[config.mk]
export PLATFORM = asap7
export DESIGN_NAME = cseladd_pipe2
export DESIGN_NICKNAME = d
export VERILOG_FILES = /design/src/rtl/cseladd_pipe2.sv
export SDC_FILE = /design/constraint.sdc
export NUM_CORES = 1
export LEC_CHECK = 0
export BUFFER_PORTS_ARGS = -buffer_cell BUFx4_ASAP7_75t_R
export CORE_ASPECT_RATIO = 1.75
export CORE_MARGIN = 1.2
export CORE_UTILIZATION = 53
export CORNER = BC
export DETAILED_ROUTE_END_ITERATION = 12
export GPL_ROUTABILITY_DRIVEN = 0
export PLACE_DENSITY = 0.83
export SLEW_MARGIN = 30
export SYNTH_ARGS = -nofsm -noshare
export SYNTH_HDL_FRONTEND = slang
export SYNTH_SLANG_ARGS = --single-unit
[constraint.sdc]
# times in ps, capacitances in fF
create_clock -name clk -period 275 [get_ports clk]
set_clock_uncertainty 10 [all_clocks]
set_input_delay 13.75 -clock clk [delete_from_list [all_inputs] [get_ports clk]]
set_output_delay 13.75 -clock clk [all_outputs]
set_load 10 [all_outputs]
[src/rtl/cseladd_pipe2.sv]
// -----------------------------------------------------------------------------
// cseladd_pipe2 -- two-stage pipelined 32-bit carry-select adder.
//
// Stage 1 computes the low 16-bit half-sum and its carry, plus both possible
// upper half-sums (one assuming carry-in 0, one assuming carry-in 1), and
// registers all of them. Stage 2 uses the registered low carry to pick the
// correct upper half and holds the result until the consumer takes it.
// Each stage has a valid bit, so up to two transactions can be in flight.
//
// Build option:
//   CSELADD_PIPE2_SAT_EN  - when defined, a carry out of bit 31 saturates the
//                           sum to 32'hFFFF_FFFF. cout still reports the raw
//                           carry. Handshake and latency are the same as in
//                           the wrapping build.
//
// Ports:
//   clk        in   rising-edge clock
//   rst_n      in   asynchronous active-low reset
//   in_valid   in   operands a/b are present
//   in_ready   out  stage 1 can accept this cycle (depends only on state and
//                   out_ready, never on in_valid)
//   a, b       in   32-bit unsigned operands
//   out_valid  out  sum/cout hold a valid result
//   out_ready  in   consumer takes the result this cycle
//   sum        out  registered 32-bit sum
//   cout       out  registered carry out of bit 31
// -----------------------------------------------------------------------------
module cseladd_pipe2 (
  input  logic        clk,
  input  logic        rst_n,
  input  logic        in_valid,
  output logic        in_ready,
  input  logic [31:0] a,
  input  logic [31:0] b,
  output logic        out_valid,
  input  logic        out_ready,
  output logic [31:0] sum,
  output logic        cout
);

  // ---------------------------------------------------------------------------
  // State
  // ---------------------------------------------------------------------------
  // Stage 1: low half-sum, low carry, both speculative upper half-sums.
  logic        v1_q,   v1_d;
  logic [15:0] lo_q,   lo_d;
  logic        lo_c_q, lo_c_d;
  logic [16:0] hi0_q,  hi0_d;
  logic [16:0] hi1_q,  hi1_d;

  // Stage 2: the selected result.
  logic        v2_q,   v2_d;
  logic [31:0] sum_q,  sum_d;
  logic        cout_q, cout_d;

  // ---------------------------------------------------------------------------
  // Handshake
  // ---------------------------------------------------------------------------
  logic s2_free;   // stage 2 is empty or is being emptied this cycle
  logic accept;    // input transfer
  logic advance;   // stage 1 moves into stage 2

  always_comb begin
    s2_free  = !v2_q || out_ready;
    // Stage 1 can take new data if it is empty, or if its current content
    // moves on this same cycle. This is what gives full throughput.
    in_ready = !v1_q || s2_free;
    accept   = in_valid && in_ready;
    advance  = v1_q && s2_free;
  end

  // ---------------------------------------------------------------------------
  // Stage 1: half-sums
  // ---------------------------------------------------------------------------
  logic [16:0] lo_full;
  logic [16:0] hi_base;

  always_comb begin
    lo_full = {1'b0, a[15:0]}  + {1'b0, b[15:0]};
    hi_base = {1'b0, a[31:16]} + {1'b0, b[31:16]};

    v1_d   = v1_q;
    lo_d   = lo_q;
    lo_c_d = lo_c_q;
    hi0_d  = hi0_q;
    hi1_d  = hi1_q;

    if (accept) begin
      v1_d   = 1'b1;
      lo_d   = lo_full[15:0];
      lo_c_d = lo_full[16];
      hi0_d  = hi_base;
      // Largest case is 0xFFFF + 0xFFFF + 1 = 0x1FFFF, so 17 bits are enough.
      hi1_d  = hi_base + 17'd1;
    end else if (s2_free) begin
      // Stage 1 is drained (or was already empty). Its data registers keep
      // their values because only v1 decides whether they mean anything.
      v1_d = 1'b0;
    end
  end

  // ---------------------------------------------------------------------------
  // Stage 2: carry select
  // ---------------------------------------------------------------------------
  logic [15:0] hi_sel;
  logic        c_sel;

  always_comb begin
    hi_sel = lo_c_q ? hi1_q[15:0] : hi0_q[15:0];
    c_sel  = lo_c_q ? hi1_q[16]   : hi0_q[16];

    v2_d   = v2_q;
    sum_d  = sum_q;
    cout_d = cout_q;

    if (advance) begin
      v2_d   = 1'b1;
      cout_d = c_sel;
`ifdef CSELADD_PIPE2_SAT_EN
      sum_d  = c_sel ? 32'hFFFF_FFFF : {hi_sel, lo_q};
`else
      sum_d  = {hi_sel, lo_q};
`endif
    end else if (out_ready) begin
      v2_d = 1'b0;
    end
    // If neither branch is taken, the result is held. This covers
    // out_valid && !out_ready, which requires a stable sum/cout.
  end

  // ---------------------------------------------------------------------------
  // Registers
  // ---------------------------------------------------------------------------
  always_ff @(posedge clk or negedge rst_n) begin
    if (!rst_n) begin
      v1_q   <= 1'b0;
      lo_q   <= '0;
      lo_c_q <= 1'b0;
      hi0_q  <= '0;
      hi1_q  <= '0;
      v2_q   <= 1'b0;
      sum_q  <= '0;
      cout_q <= 1'b0;
    end else begin
      v1_q   <= v1_d;
      lo_q   <= lo_d;
      lo_c_q <= lo_c_d;
      hi0_q  <= hi0_d;
      hi1_q  <= hi1_d;
      v2_q   <= v2_d;
      sum_q  <= sum_d;
      cout_q <= cout_d;
    end
  end

  // Every output comes straight from a flop except in_ready. in_ready is
  // combinational from v1/v2/out_ready and has no path from a or b.
  assign out_valid = v2_q;
  assign sum       = sum_q;
  assign cout      = cout_q;

endmodule

=== After elaboration in Yosys (flattened, before gate mapping) ===
Index checks and enable logic that the tools add are counted.
W data, S select, Z words.

* Register bits: 86
* Word-level logic and storage cells: 25

* $add $sub $neg: 3
* Muxes and demuxes: 6
* Reductions and logical operators: 8

{| class="wikitable"
|+ Operators by type and width
! kind !! count
|-
| $add A16 B16 Y17 || 2
|-
| $add A17 B1 Y17 const B || 1
|-
| $mux W16 || 1
|-
| $mux W1 || 5
|-
| $reduce_bool A2 Y1 || 2
|-
| $logic_and A1 B1 Y1 || 2
|-
| $logic_not A1 Y1 || 2
|-
| $logic_or A1 B1 Y1 || 2
|}

=== Logic depth before layout (Yosys ltp) ===
Gate-level depths: netlist (run 1).

* Word-level depth: 5
* Depth in mapped cells: 11
* Gate-level depth less buffers: 11

=== Least setup slack after synthesis (run 1) ===
OpenSTA, ideal clock, no wires.

* Path kind: input to register
* From: in a[16]
* To: reg hi1_q[15]
* Setup time: 14.7 ps
* Arrival: 257.6 ps
* Data required time: 250.3 ps
* Path slack: -7.2 ps
* Cell stages on the path: 11
* Cells stage by stage: AND2x2 FAx1 INVx1 AO21x1 MAJx2 XOR2x2 AND5x2 AND5x2 AND5x2 XOR2x1 AO21x2

* Cells in the longest elaborated chain, start to end: 2

{| class="wikitable"
|+ Ends and longest elaborated chain
! item !! RTL line !! RTL
|-
| from (decl) || 33 || <nowiki>input logic [31:0] a,</nowiki>
|-
| $add A16 B16 Y17 || 80 || <nowiki>hi_base = {1'b0, a[31:16]} + {1'b0, b[31:16]};</nowiki>
|-
| $add A17 B1 Y17 || 94 || <nowiki>hi1_d = hi_base + 17'd1;</nowiki>
|-
| to (signal assigned) || 149 || <nowiki>hi1_q <= hi1_d;</nowiki>
|-
| to (decl) || 49 || <nowiki>logic [16:0] hi1_q, hi1_d;</nowiki>
|}

Every way passes these cells.
A chain may end at the register's enable or synchronous reset.

=== Worst setup path in the final report (run 1) ===
* From: in a[16]
* To: reg hi1_q[13]

Same word-level chain as after synthesis.

==> results of run 1 <==
[power breakdown]
group	switching [mW]	internal (mW)	total (mW)	leakage, nW
Clock	0.155	0.247	0.402	2.34
Sequential	0.0633	0.588	0.651	10.3
Combinational	0.499	0.439	0.938	49.4
[final cells by class]
class                      instances  area [um^2]
fill                             820         48.2
inverter                          62         2.71
sequential                        86         32.6
tap                              122         3.56
multi-input combinational        432         49.3
timing repair buffer             154         14.8
clock buffer                      14         2.52
tie                               86         3.76
[kinds of logic after synthesis]
kind of cell             after synthesis  share of synthesized area [%]
buffers and inverters                 85                           5.09
flip-flops                            86                           37.8
other                                  1                         0.0507
AO/OA/AOI/OAI                        179                           23.0
XOR/XNOR                              66                           12.3
AND/OR/NAND/NOR                      163                           17.9
adder cells (fa/ha/maj)               24                           3.82
[final timing paths]
path | start | end
setup / recovery | a[16] | hi1_q[13]$_DFFE_PN0P_
min in group clk | b[17] | hi0_q[1]$_DFFE_PN0P_
hold reg to reg | hi1_q[0]$_DFFE_PN0P_ | hi1_q[0]$_DFFE_PN0P_
hold / removal | rst_n | hi1_q[6]$_DFFE_PN0P_
setup reg to reg | v1_q$_DFFE_PN0P_ | lo_q[0]$_DFFE_PN0P_
max in group asynchronous | rst_n | sum[16]$_DFFE_PN0P_
[registers in the layout, indices dropped and copies added, names as in the netlist]
signal / cells
sum: 32
hi0_q: 17
hi1_q: 17
lo_q: 16
cout: 1
lo_c_q: 1
out_valid: 1
v1_q: 1
[layer usage]
metal | GRT usage [%] | vias to the layer above | part of all wire [%]
M1 | - | 2403 | -
M2 | 16.3 | 3282 | 35
M3 | 18.2 | 273 | 53
M4 | 2.21 | 59 | 7.4
M5 | 2.83 | 0 | 4.3
M6 | 0 | 0 | 0
M7 | 0 | - | 0
[metrics by stage]
| step | worst slack (ps) | instances |
|---|---|---|
| 2_1_floorplan | 1.63 | 689 |
| 3_3_place_gp | -15.9 | 922 |
| 3_5_place_dp | -18.4 | 922 |
| 4_1_cts | 29.0 | 955 |
| 5_1_grt | 23.0 | 956 |
| 6_report | 28.0 | 956 |
[synth_stat cells (all sizes together)]
| library cell | count | area, um^2 |
|---|---|---|
| XNOR2 | 21 | 3.37 |
| AND2 | 34 | 2.97 |
| INV | 62 | 2.71 |
| MAJ | 22 | 2.89 |
| AO211 | 4 | 0.933 |
| NAND2 | 54 | 4.72 |
| NOR3 | 1 | 0.160 |
| OAI21 | 4 | 0.467 |
| OR2 | 11 | 0.962 |
| NAND3 | 3 | 0.481 |
| AO31 | 5 | 1.17 |
| FA | 2 | 0.408 |
| AO21 | 67 | 5.90 |
| AOI22 | 1 | 0.146 |
| OA21 | 44 | 4.49 |
| AND4 | 5 | 0.554 |
| OR4 | 1 | 0.117 |
| BUF | 23 | 1.68 |
| AOI21 | 13 | 1.52 |
| AOI211 | 3 | 0.525 |
| AO221 | 5 | 0.744 |
| AND3 | 11 | 0.962 |
| OR3 | 14 | 1.24 |
| AO222 | 1 | 0.175 |
| AND5 | 5 | 1.11 |
| NOR2 | 24 | 2.16 |
| AO22 | 2 | 0.262 |
| OA22 | 1 | 0.146 |
| DFFASRHQN | 86 | 32.6 |
| AO32 | 3 | 0.350 |
| OA211 | 26 | 3.03 |
| TIEHI | 1 | 0.0437 |
| XOR2 | 45 | 7.28 |
[worst register-to-register path: stages (launching register included)]
cell and delay [ps]:
DFFASRHQNx1 52, OR3x1 44, AND2x2 41, BUFx3 37, OA21x2 21, BUFx2 14
AOI21x1 8
[layout by cell type (no fill, tap or decap), drive strengths merged, types with 11 or more instances in the layout]
master,instances
INV,62
OR2,11
NOR2,24
OR3,14
MAJ,22
XOR2,45
XNOR2,21
OA211,26
AND2,34
DFFASRHQN,86
BUF,168
AO21,67
NAND2,54
AND3,11
OA21,44
TIEHI,86
AOI21,13
==> results.toml, run 1 <==
[routing]
postRouteWirelength_um = 1520
ant_nets = 0
drc = 0
dr.pass1.iters = 4
viasPerCell = 6.29
drt-m2-wl_um = 530
wl_m4_um = 113
wl_m3_um = 811
num_vias = 6017
drt_iter0_drc = 129
routedWlPerCell_um = 1.59

[worst_setup_path]
crit_family = "simple AND/OR/NAND/NOR gates"
critPathMaxFanout = 4
rr_worst_depth = 6
critPathLaunchType = "input port"
crit_chain = "BUFx4 -> AND2x2 -> FAx1 -> INVx1 -> AO221x2 -> AO21x2 -> NAND3x1 -> AND5x2 -> AND5x2 -> AND3x1 -> XOR2x2 -> AO21x2"
worstSetupPathType = "input port to flop"
crit_buf_inv = 2
cp.depth = 12
critical_path_arrival_ps = 269
slowest_delay_ps = 31
crit_required_ps = 297
critPathSlowestCell = "AND5x2"
r2r_setup_slack_ps = 33
cp-end-kind = "flop"

[hold_path]
hp-class = "input port to async pin"

[global_routing]
grt_first_pass_wirelength_um = 2600
grt_max_degree = 77
first_global_vias = 5887
grt_usage_pct = 8.15
grt_overflow = 0

[synthesis]
synth_area_per_cell_um2 = 0.143
synth-seq-area-share_pct = 37.8
yosys_warnings = 1
synthCells = 604
synth_area_um2 = 86.3
synth-seq-cells = 86
yosysUniqueCellTypes = 40

[die]
ioPinCount = 103
core-area_um2 = 157
row_count = 61
dieArea_um2 = 232
die_w_um = 12.0
die_h_um = 19.3
start_util_pct = 54.8

[timing]
holdWs_ps = -1.60
fin_crit_sh_pct = 89.8
worst_slew_pin_slew_ps = 176
final.min_clock_period_ps = 247
hold_violations = 9
relSlewSlack_pct = 45.0
slew_viol_final = 0
clock.fmax_ghz = 4.05
final-setup-viol-count = 0
rsz0062_at_grt = "false"
fin_tns_setup_ps = 0

[clock_tree]
cts_tree = "done"
numCtsBuffers = 9
clk_latency_ps = 48
ctsHoldBuffers = 19
ctsResizeCount = 0
postCtsSetupBuffers = 0
cts_buffer_depth = 2
clock_sinks = 86
clk_pin_slew_ps = 12
htree_num_levels = 3
cts-root-buf = "BUFx4"

[pwr]
leakagePower_nw = 62.0
power.density_nw_per_um2 = 18200
peakVddDrop_v = 0.00727
power.total_mw = 1.99

[placement]
numPortBuffers = 102
dp_hpwl_um = 1250
post_dp_cell_area_um2 = 105

[finish]
area_growth_pct = 26.6
diodes = 0
post-route-util_pct = 69.4
design_area_um2 = 109
layout-drive-gt1-share_pct = 47.0
nets = 901

[run_status]
outcome = "finished with violations"
violations = "hold timing"

[flow_run]
maxCapViolCount = 0
Power figures use the tool's default switching activity.
==> run 2, diff against run 1 <==
Settings changed: CORE_MARGIN 1.2 to unset.
==> run 2 against run 1 <==
Against the previous run: the flow still finishes with violations (hold timing); register-to-register slack better by 22 ps; first-iteration DRC count is 18% lower; sequential share of layout area hardly changed; sequential power hardly changed; largest cell class unchanged.
==> results.toml, run 2 (synthesis results as in run 1) <==
[global_routing]
first_global_vias = 6005
grt_overflow = 0
grt_max_degree = 71
grt_first_pass_wirelength_um = 2600
grt_usage_pct = 8.68

[pwr]
pwr-share-seq_pct = 32.8
swShare_pct = 37.6
pwr-share-comb_pct = 47.4
power.density_nw_per_um2 = 18200
p_int_mw = 1.24
leakagePower_nw = 61.8
switchingPower_mw = 0.743
peakVddDrop_v = 0.00730
clkPwrFrac_pct = 19.8

[routing]
drt_iter0_drc = 106
drc = 0
viasPerCell = 6.28
routedWlPerCell_um = 1.58
ant_nets = 0
postRouteWirelength_um = 1510
num_vias = 6006
dr.pass1.iters = 3

[finish]
nets = 898
diodes = 0
fillerInstances = 873
layout-drive-gt1-share_pct = 46.9
layout_common_cells = "103 x BUFx4, 86 x DFFASRHQNx1, 86 x TIEHIx1, 63 x AO21x1, 62 x INVx1"
final_common_cell = "BUFx4"
area_growth_pct = 26.4
largest_reg_flops = 32

[clock_tree]
clk_pin_slew_ps = 11
cts_tree = "done"
htree_num_levels = 3
numCtsBuffers = 9
cts_buffer_depth = 2
cts-root-buf = "BUFx4"
clock_sinks = 86
postCtsSetupBuffers = 0
clk_latency_ps = 49

[worst_setup_path]
cp-end-kind = "flop"
crit_required_ps = 298
worstSetupPathType = "input port to flop"
critical_path_arrival_ps = 271
critPathMaxFanout = 4
critPathLaunchType = "input port"

[flow_run]
maxCapViolCount = 0

[timing]
worst_slew_pin_slew_ps = 158
fin_crit_sh_pct = 90.1
final.min_clock_period_ps = 248
slew_viol_final = 0
clock.fmax_ghz = 4.03
holdWs_ps = -7.70
rsz0062_at_grt = "false"
final-setup-viol-count = 0
setup_slack_ps = 27.1
hold_violations = 5
relSlewSlack_pct = 50.8

[die]
row_count = 62
dieArea_um2 = 220
die_h_um = 18.9
die_w_um = 11.6
start_util_pct = 53.6
ioPinCount = 103
core-area_um2 = 161

[hold_path]
hp-class = "input port to async pin"

[run_status]
violations = "hold timing"
outcome = "finished with violations"

[placement]
dp_hpwl_um = 1240
pre_cts_slack_ps = -20.8
numPortBuffers = 102
[run 2: changes by cell type in the layout (fill, tap and decap cells not counted), sizes merged]
cell  change
BUF       -7
INV       +6
[run 2: per-layer routing]
layer,share of wire (%),vias to the layer above,wire length [um],GRT usage (%)
M1,-,2401,-,-
M2,34,3266,516,17.9
M3,54,279,811,19.0
M4,7.3,60,110,1.74
M5,4.6,0,70,3.55
M6,0,0,0,0
M7,0,-,0,0
[run 2: layout make-up]
type | count | area (um^2) | share of cell area (%)
Inverter | 62 | 2.71 | 2.49
Clock inverter | 6 | 0.525 | 0.481
Tie cell | 86 | 3.76 | 3.45
Tap cell | 124 | 3.62 | 3.32
Timing Repair Buffer | 151 | 14.6 | 13.4
Multi-Input combinational cell | 432 | 49.3 | 45.2
Clock buffer | 10 | 1.97 | 1.81
Sequential cell | 86 | 32.6 | 29.9
[run 2: what timing repair did]
item | 4_1_cts | 5_1_grt
endpoints found under the hold margin | 106 | 0
hold buffers | 20 | 0
gates resized for setup | 0 | 0
[run 2: path summary, 6_finish.rpt]
check / from / end / slack, ps / depth (start not counted)
setup reg to reg: v1_q$_DFFE_PN0P_ / lo_q[0]$_DFFE_PN0P_ / 56 / 6
max in group asynchronous: rst_n / sum[22]$_DFFE_PN0P_ / 201 / 4
hold / removal: rst_n / hi0_q[6]$_DFFE_PN0P_ / -8 / 3
hold reg to reg: hi1_q[0]$_DFFE_PN0P_ / hi1_q[0]$_DFFE_PN0P_ / 29 / 1
min in group clk: b[17] / hi0_q[1]$_DFFE_PN0P_ / 2 / 4
setup / recovery: a[16] / hi1_q[13]$_DFFE_PN0P_ / 27 / 12
[run 2: power by group through the flow]
stage / Clock (mW) / Sequential, mW / Combinational [mW]
after floorplan: 0 / 0.651 / 0.710
after global placement: 0 / 0.657 / 0.920
after detailed placement: 0 / 0.659 / 0.932
after CTS: 0.394 / 0.651 / 0.940
after global routing: 0.406 / 0.655 / 0.972
final: 0.392 / 0.650 / 0.938
[run 2: stage by stage]
step                      cells  util (%)  total power [mW]  instance area [um^2]  TNS (ps)
after floorplan             689         -              1.36                  90.0         0
after global routing        957      67.8              2.03                   109         0
after global placement      921      65.3              1.58                   105     -68.5
final                       957      67.8              1.98                   109         0
after CTS                   957      67.8              1.98                   109         0
after detailed placement    921      65.3              1.59                   105     -82.4
[run 2: worst max-delay path: stages]
cell	delay, ps
BUFx4	16
AND2x2	17
FAx1	22
INVx1	13
AO221x2	27
AO21x2	22
NAND3x1	17
AND5x2	31
AND5x2	28
AND3x1	23
XOR2x2	26
AO21x2	14
==> run 3, diff against run 2 <==
==> constraint.sdc (replaced) <==
# times in ps, capacitances in fF
create_clock -name clk -period 275 [get_ports clk]
set_clock_uncertainty 10 [all_clocks]
set_input_delay 0 -clock clk [delete_from_list [all_inputs] [get_ports clk]]
set_output_delay 0 -clock clk [all_outputs]
set_load 10 [all_outputs]
==> run 3 against run 2 <==
Against the previous run: the flow now finishes without violations; clock power grew 6.6%; die area is the same; routed wire length grew 4.8%; critical endpoint is now lo_q[14]$_DFFE_PN0P_; final cell count grew 4.4%; core utilization grew 2.0 points; critical path depth grew 4; global-route usage grew 0.32 points; clock-buffer cell count grew 1; setup slack lost 22 ps; register-to-register slack lost 21 ps; design area grew 3.0%.
==> results.toml, run 3 (synthesis results as in run 1) <==
[routing]
num_vias = 6217
postRouteWirelength_um = 1580
drt-m2-wl_um = 515
viasPerCell = 6.22
drc = 0
wl_m4_um = 122
drt_iter0_drc = 70
wl_m3_um = 874
ant_nets = 0
routedWlPerCell_um = 1.58
dr.pass1.iters = 3

[timing]
slew_viol_final = 0
clock.fmax_ghz = 3.70
fin_crit_sh_pct = 98.2
holdWs_ps = 1.13
relSlewSlack_pct = 50.9
rsz0062_at_grt = "false"
worst_slew_pin_slew_ps = 157
final.min_clock_period_ps = 270
hold_violations = 0
final-setup-viol-count = 0

[finish]
layout-drive-gt1-share_pct = 49.4
seqCellArea_um2 = 32.6
final_common_cell = "BUFx4"
multi_input_area_um2 = 49.2
layout_common_cells = "103 x BUFx4, 86 x DFFASRHQNx1, 86 x TIEHIx1, 67 x BUFx2, 64 x AO21x1"
area_growth_pct = 30.2
diodes = 0
nets = 940
largest_reg_flops = 32
design_area_um2 = 112
fillerInstances = 810
instances_no_fill = 999

[flow_run]
maxCapViolCount = 0

[clock_tree]
ctsHoldBuffers = 67
clk_latency_ps = 49
postCtsSetupBuffers = 0
cts_tree = "done"
clock_sinks = 86
clk_pin_slew_ps = 12
htree_num_levels = 3
cts_buffer_depth = 2
numCtsBuffers = 9
cts-root-buf = "BUFx4"

[worst_setup_path]
critPathLaunchType = "input port"
cp-end-kind = "flop"
critPathMaxFanout = 4
critical_path_arrival_ps = 293
worstSetupPathType = "input port to flop"
crit_required_ps = 298

[hold_path]
hp-class = "input port to flop"

[pwr]
swShare_pct = 37.1
leakagePower_nw = 63.9
switchingPower_mw = 0.752
pwr-share-comb_pct = 47.3
peakVddDrop_v = 0.00785
p_int_mw = 1.27
clkPwrFrac_pct = 20.6
pwr-share-seq_pct = 32.1
power.density_nw_per_um2 = 18000

[die]
row_count = 62
ioPinCount = 103
core-area_um2 = 161
start_util_pct = 53.6
dieArea_um2 = 220
die_h_um = 18.9
die_w_um = 11.6

[placement]
dp_hpwl_um = 1250
post_dp_cell_area_um2 = 105
dpl.cell_count = 915
numPortBuffers = 102

[global_routing]
first_global_vias = 6187
grt_usage_pct = 9.00
grt_first_pass_wirelength_um = 2700
grt_overflow = 0
grt_max_degree = 87

[run_status]
outcome = "finished clean"
-- run 3: final cells by class --
class,instances,share of cell area [%]
clock buffer,11,1.96
clock inverter,5,0.415
inverter,62,2.41
multi-input combinational,432,43.8
sequential,86,29.0
tap,124,3.22
tie,86,3.35
timing repair buffer,193,15.8
-- run 3: path summary, 6_finish.rpt --
check,startpoint,to,slack (ps),cells past startpoint
worst max-delay path,b[0],lo_q[14]$_DFFE_PN0P_,5,16
worst min-delay path,a[5],lo_q[5]$_DFFE_PN0P_,1,4
worst max register to register,out_valid$_DFFE_PN0P_,lo_c_q$_DFFE_PN0P_,35,7
worst min register to register,hi0_q[16]$_DFFE_PN0P_,hi0_q[16]$_DFFE_PN0P_,30,1
max in group asynchronous,rst_n,sum[6]$_DFFE_PN0P_,195,6
min in group asynchronous,rst_n,hi1_q[2]$_DFFE_PN0P_,3,6
-- run 3: worst max-delay path: stages --
cell	delay [ps]
BUFx2	11
BUFx4	18
BUFx2	15
AND2x2	16
FAx1	22
INVx1	12
MAJx2	22
MAJx2	21
AO221x1	21
OA211x2	31
AO21x1	17
OA211x2	29
NAND2x1	9
BUFx2	15
AO211x2	20
BUFx2	13
-- run 3: power by group through the flow --
stage	clock (mW)	sequential [mW]	combinational [mW]
floorplan	0	0.651	0.710
global placement	0	0.657	0.911
detailed placement	0	0.660	0.923
CTS	0.418	0.650	0.959
global route	0.434	0.656	0.991
finish	0.418	0.650	0.958
-- run 3: layer usage --
layer,global-route usage [%],share of wire (%)
M2,18.1,33
M3,20.2,55
M4,1.96,7.7
M5,3.35,4.3
M6,0,0
M7,0,0
-- run 3: per-stage QoR --
step | power (mW) | util, % | setup TNS (ps) | setup WS [ps]
2_1_floorplan | 1.36 | - | 0 | 6.53
3_3_place_gp | 1.57 | 65.0 | -24.5 | -11.3
3_5_place_dp | 1.58 | 65.0 | -36.8 | -14.3
4_1_cts | 2.03 | 69.8 | 0 | 8.44
5_1_grt | 2.08 | 69.8 | 0 | 2.25
6_report | 2.03 | 69.8 | 0 | 4.97
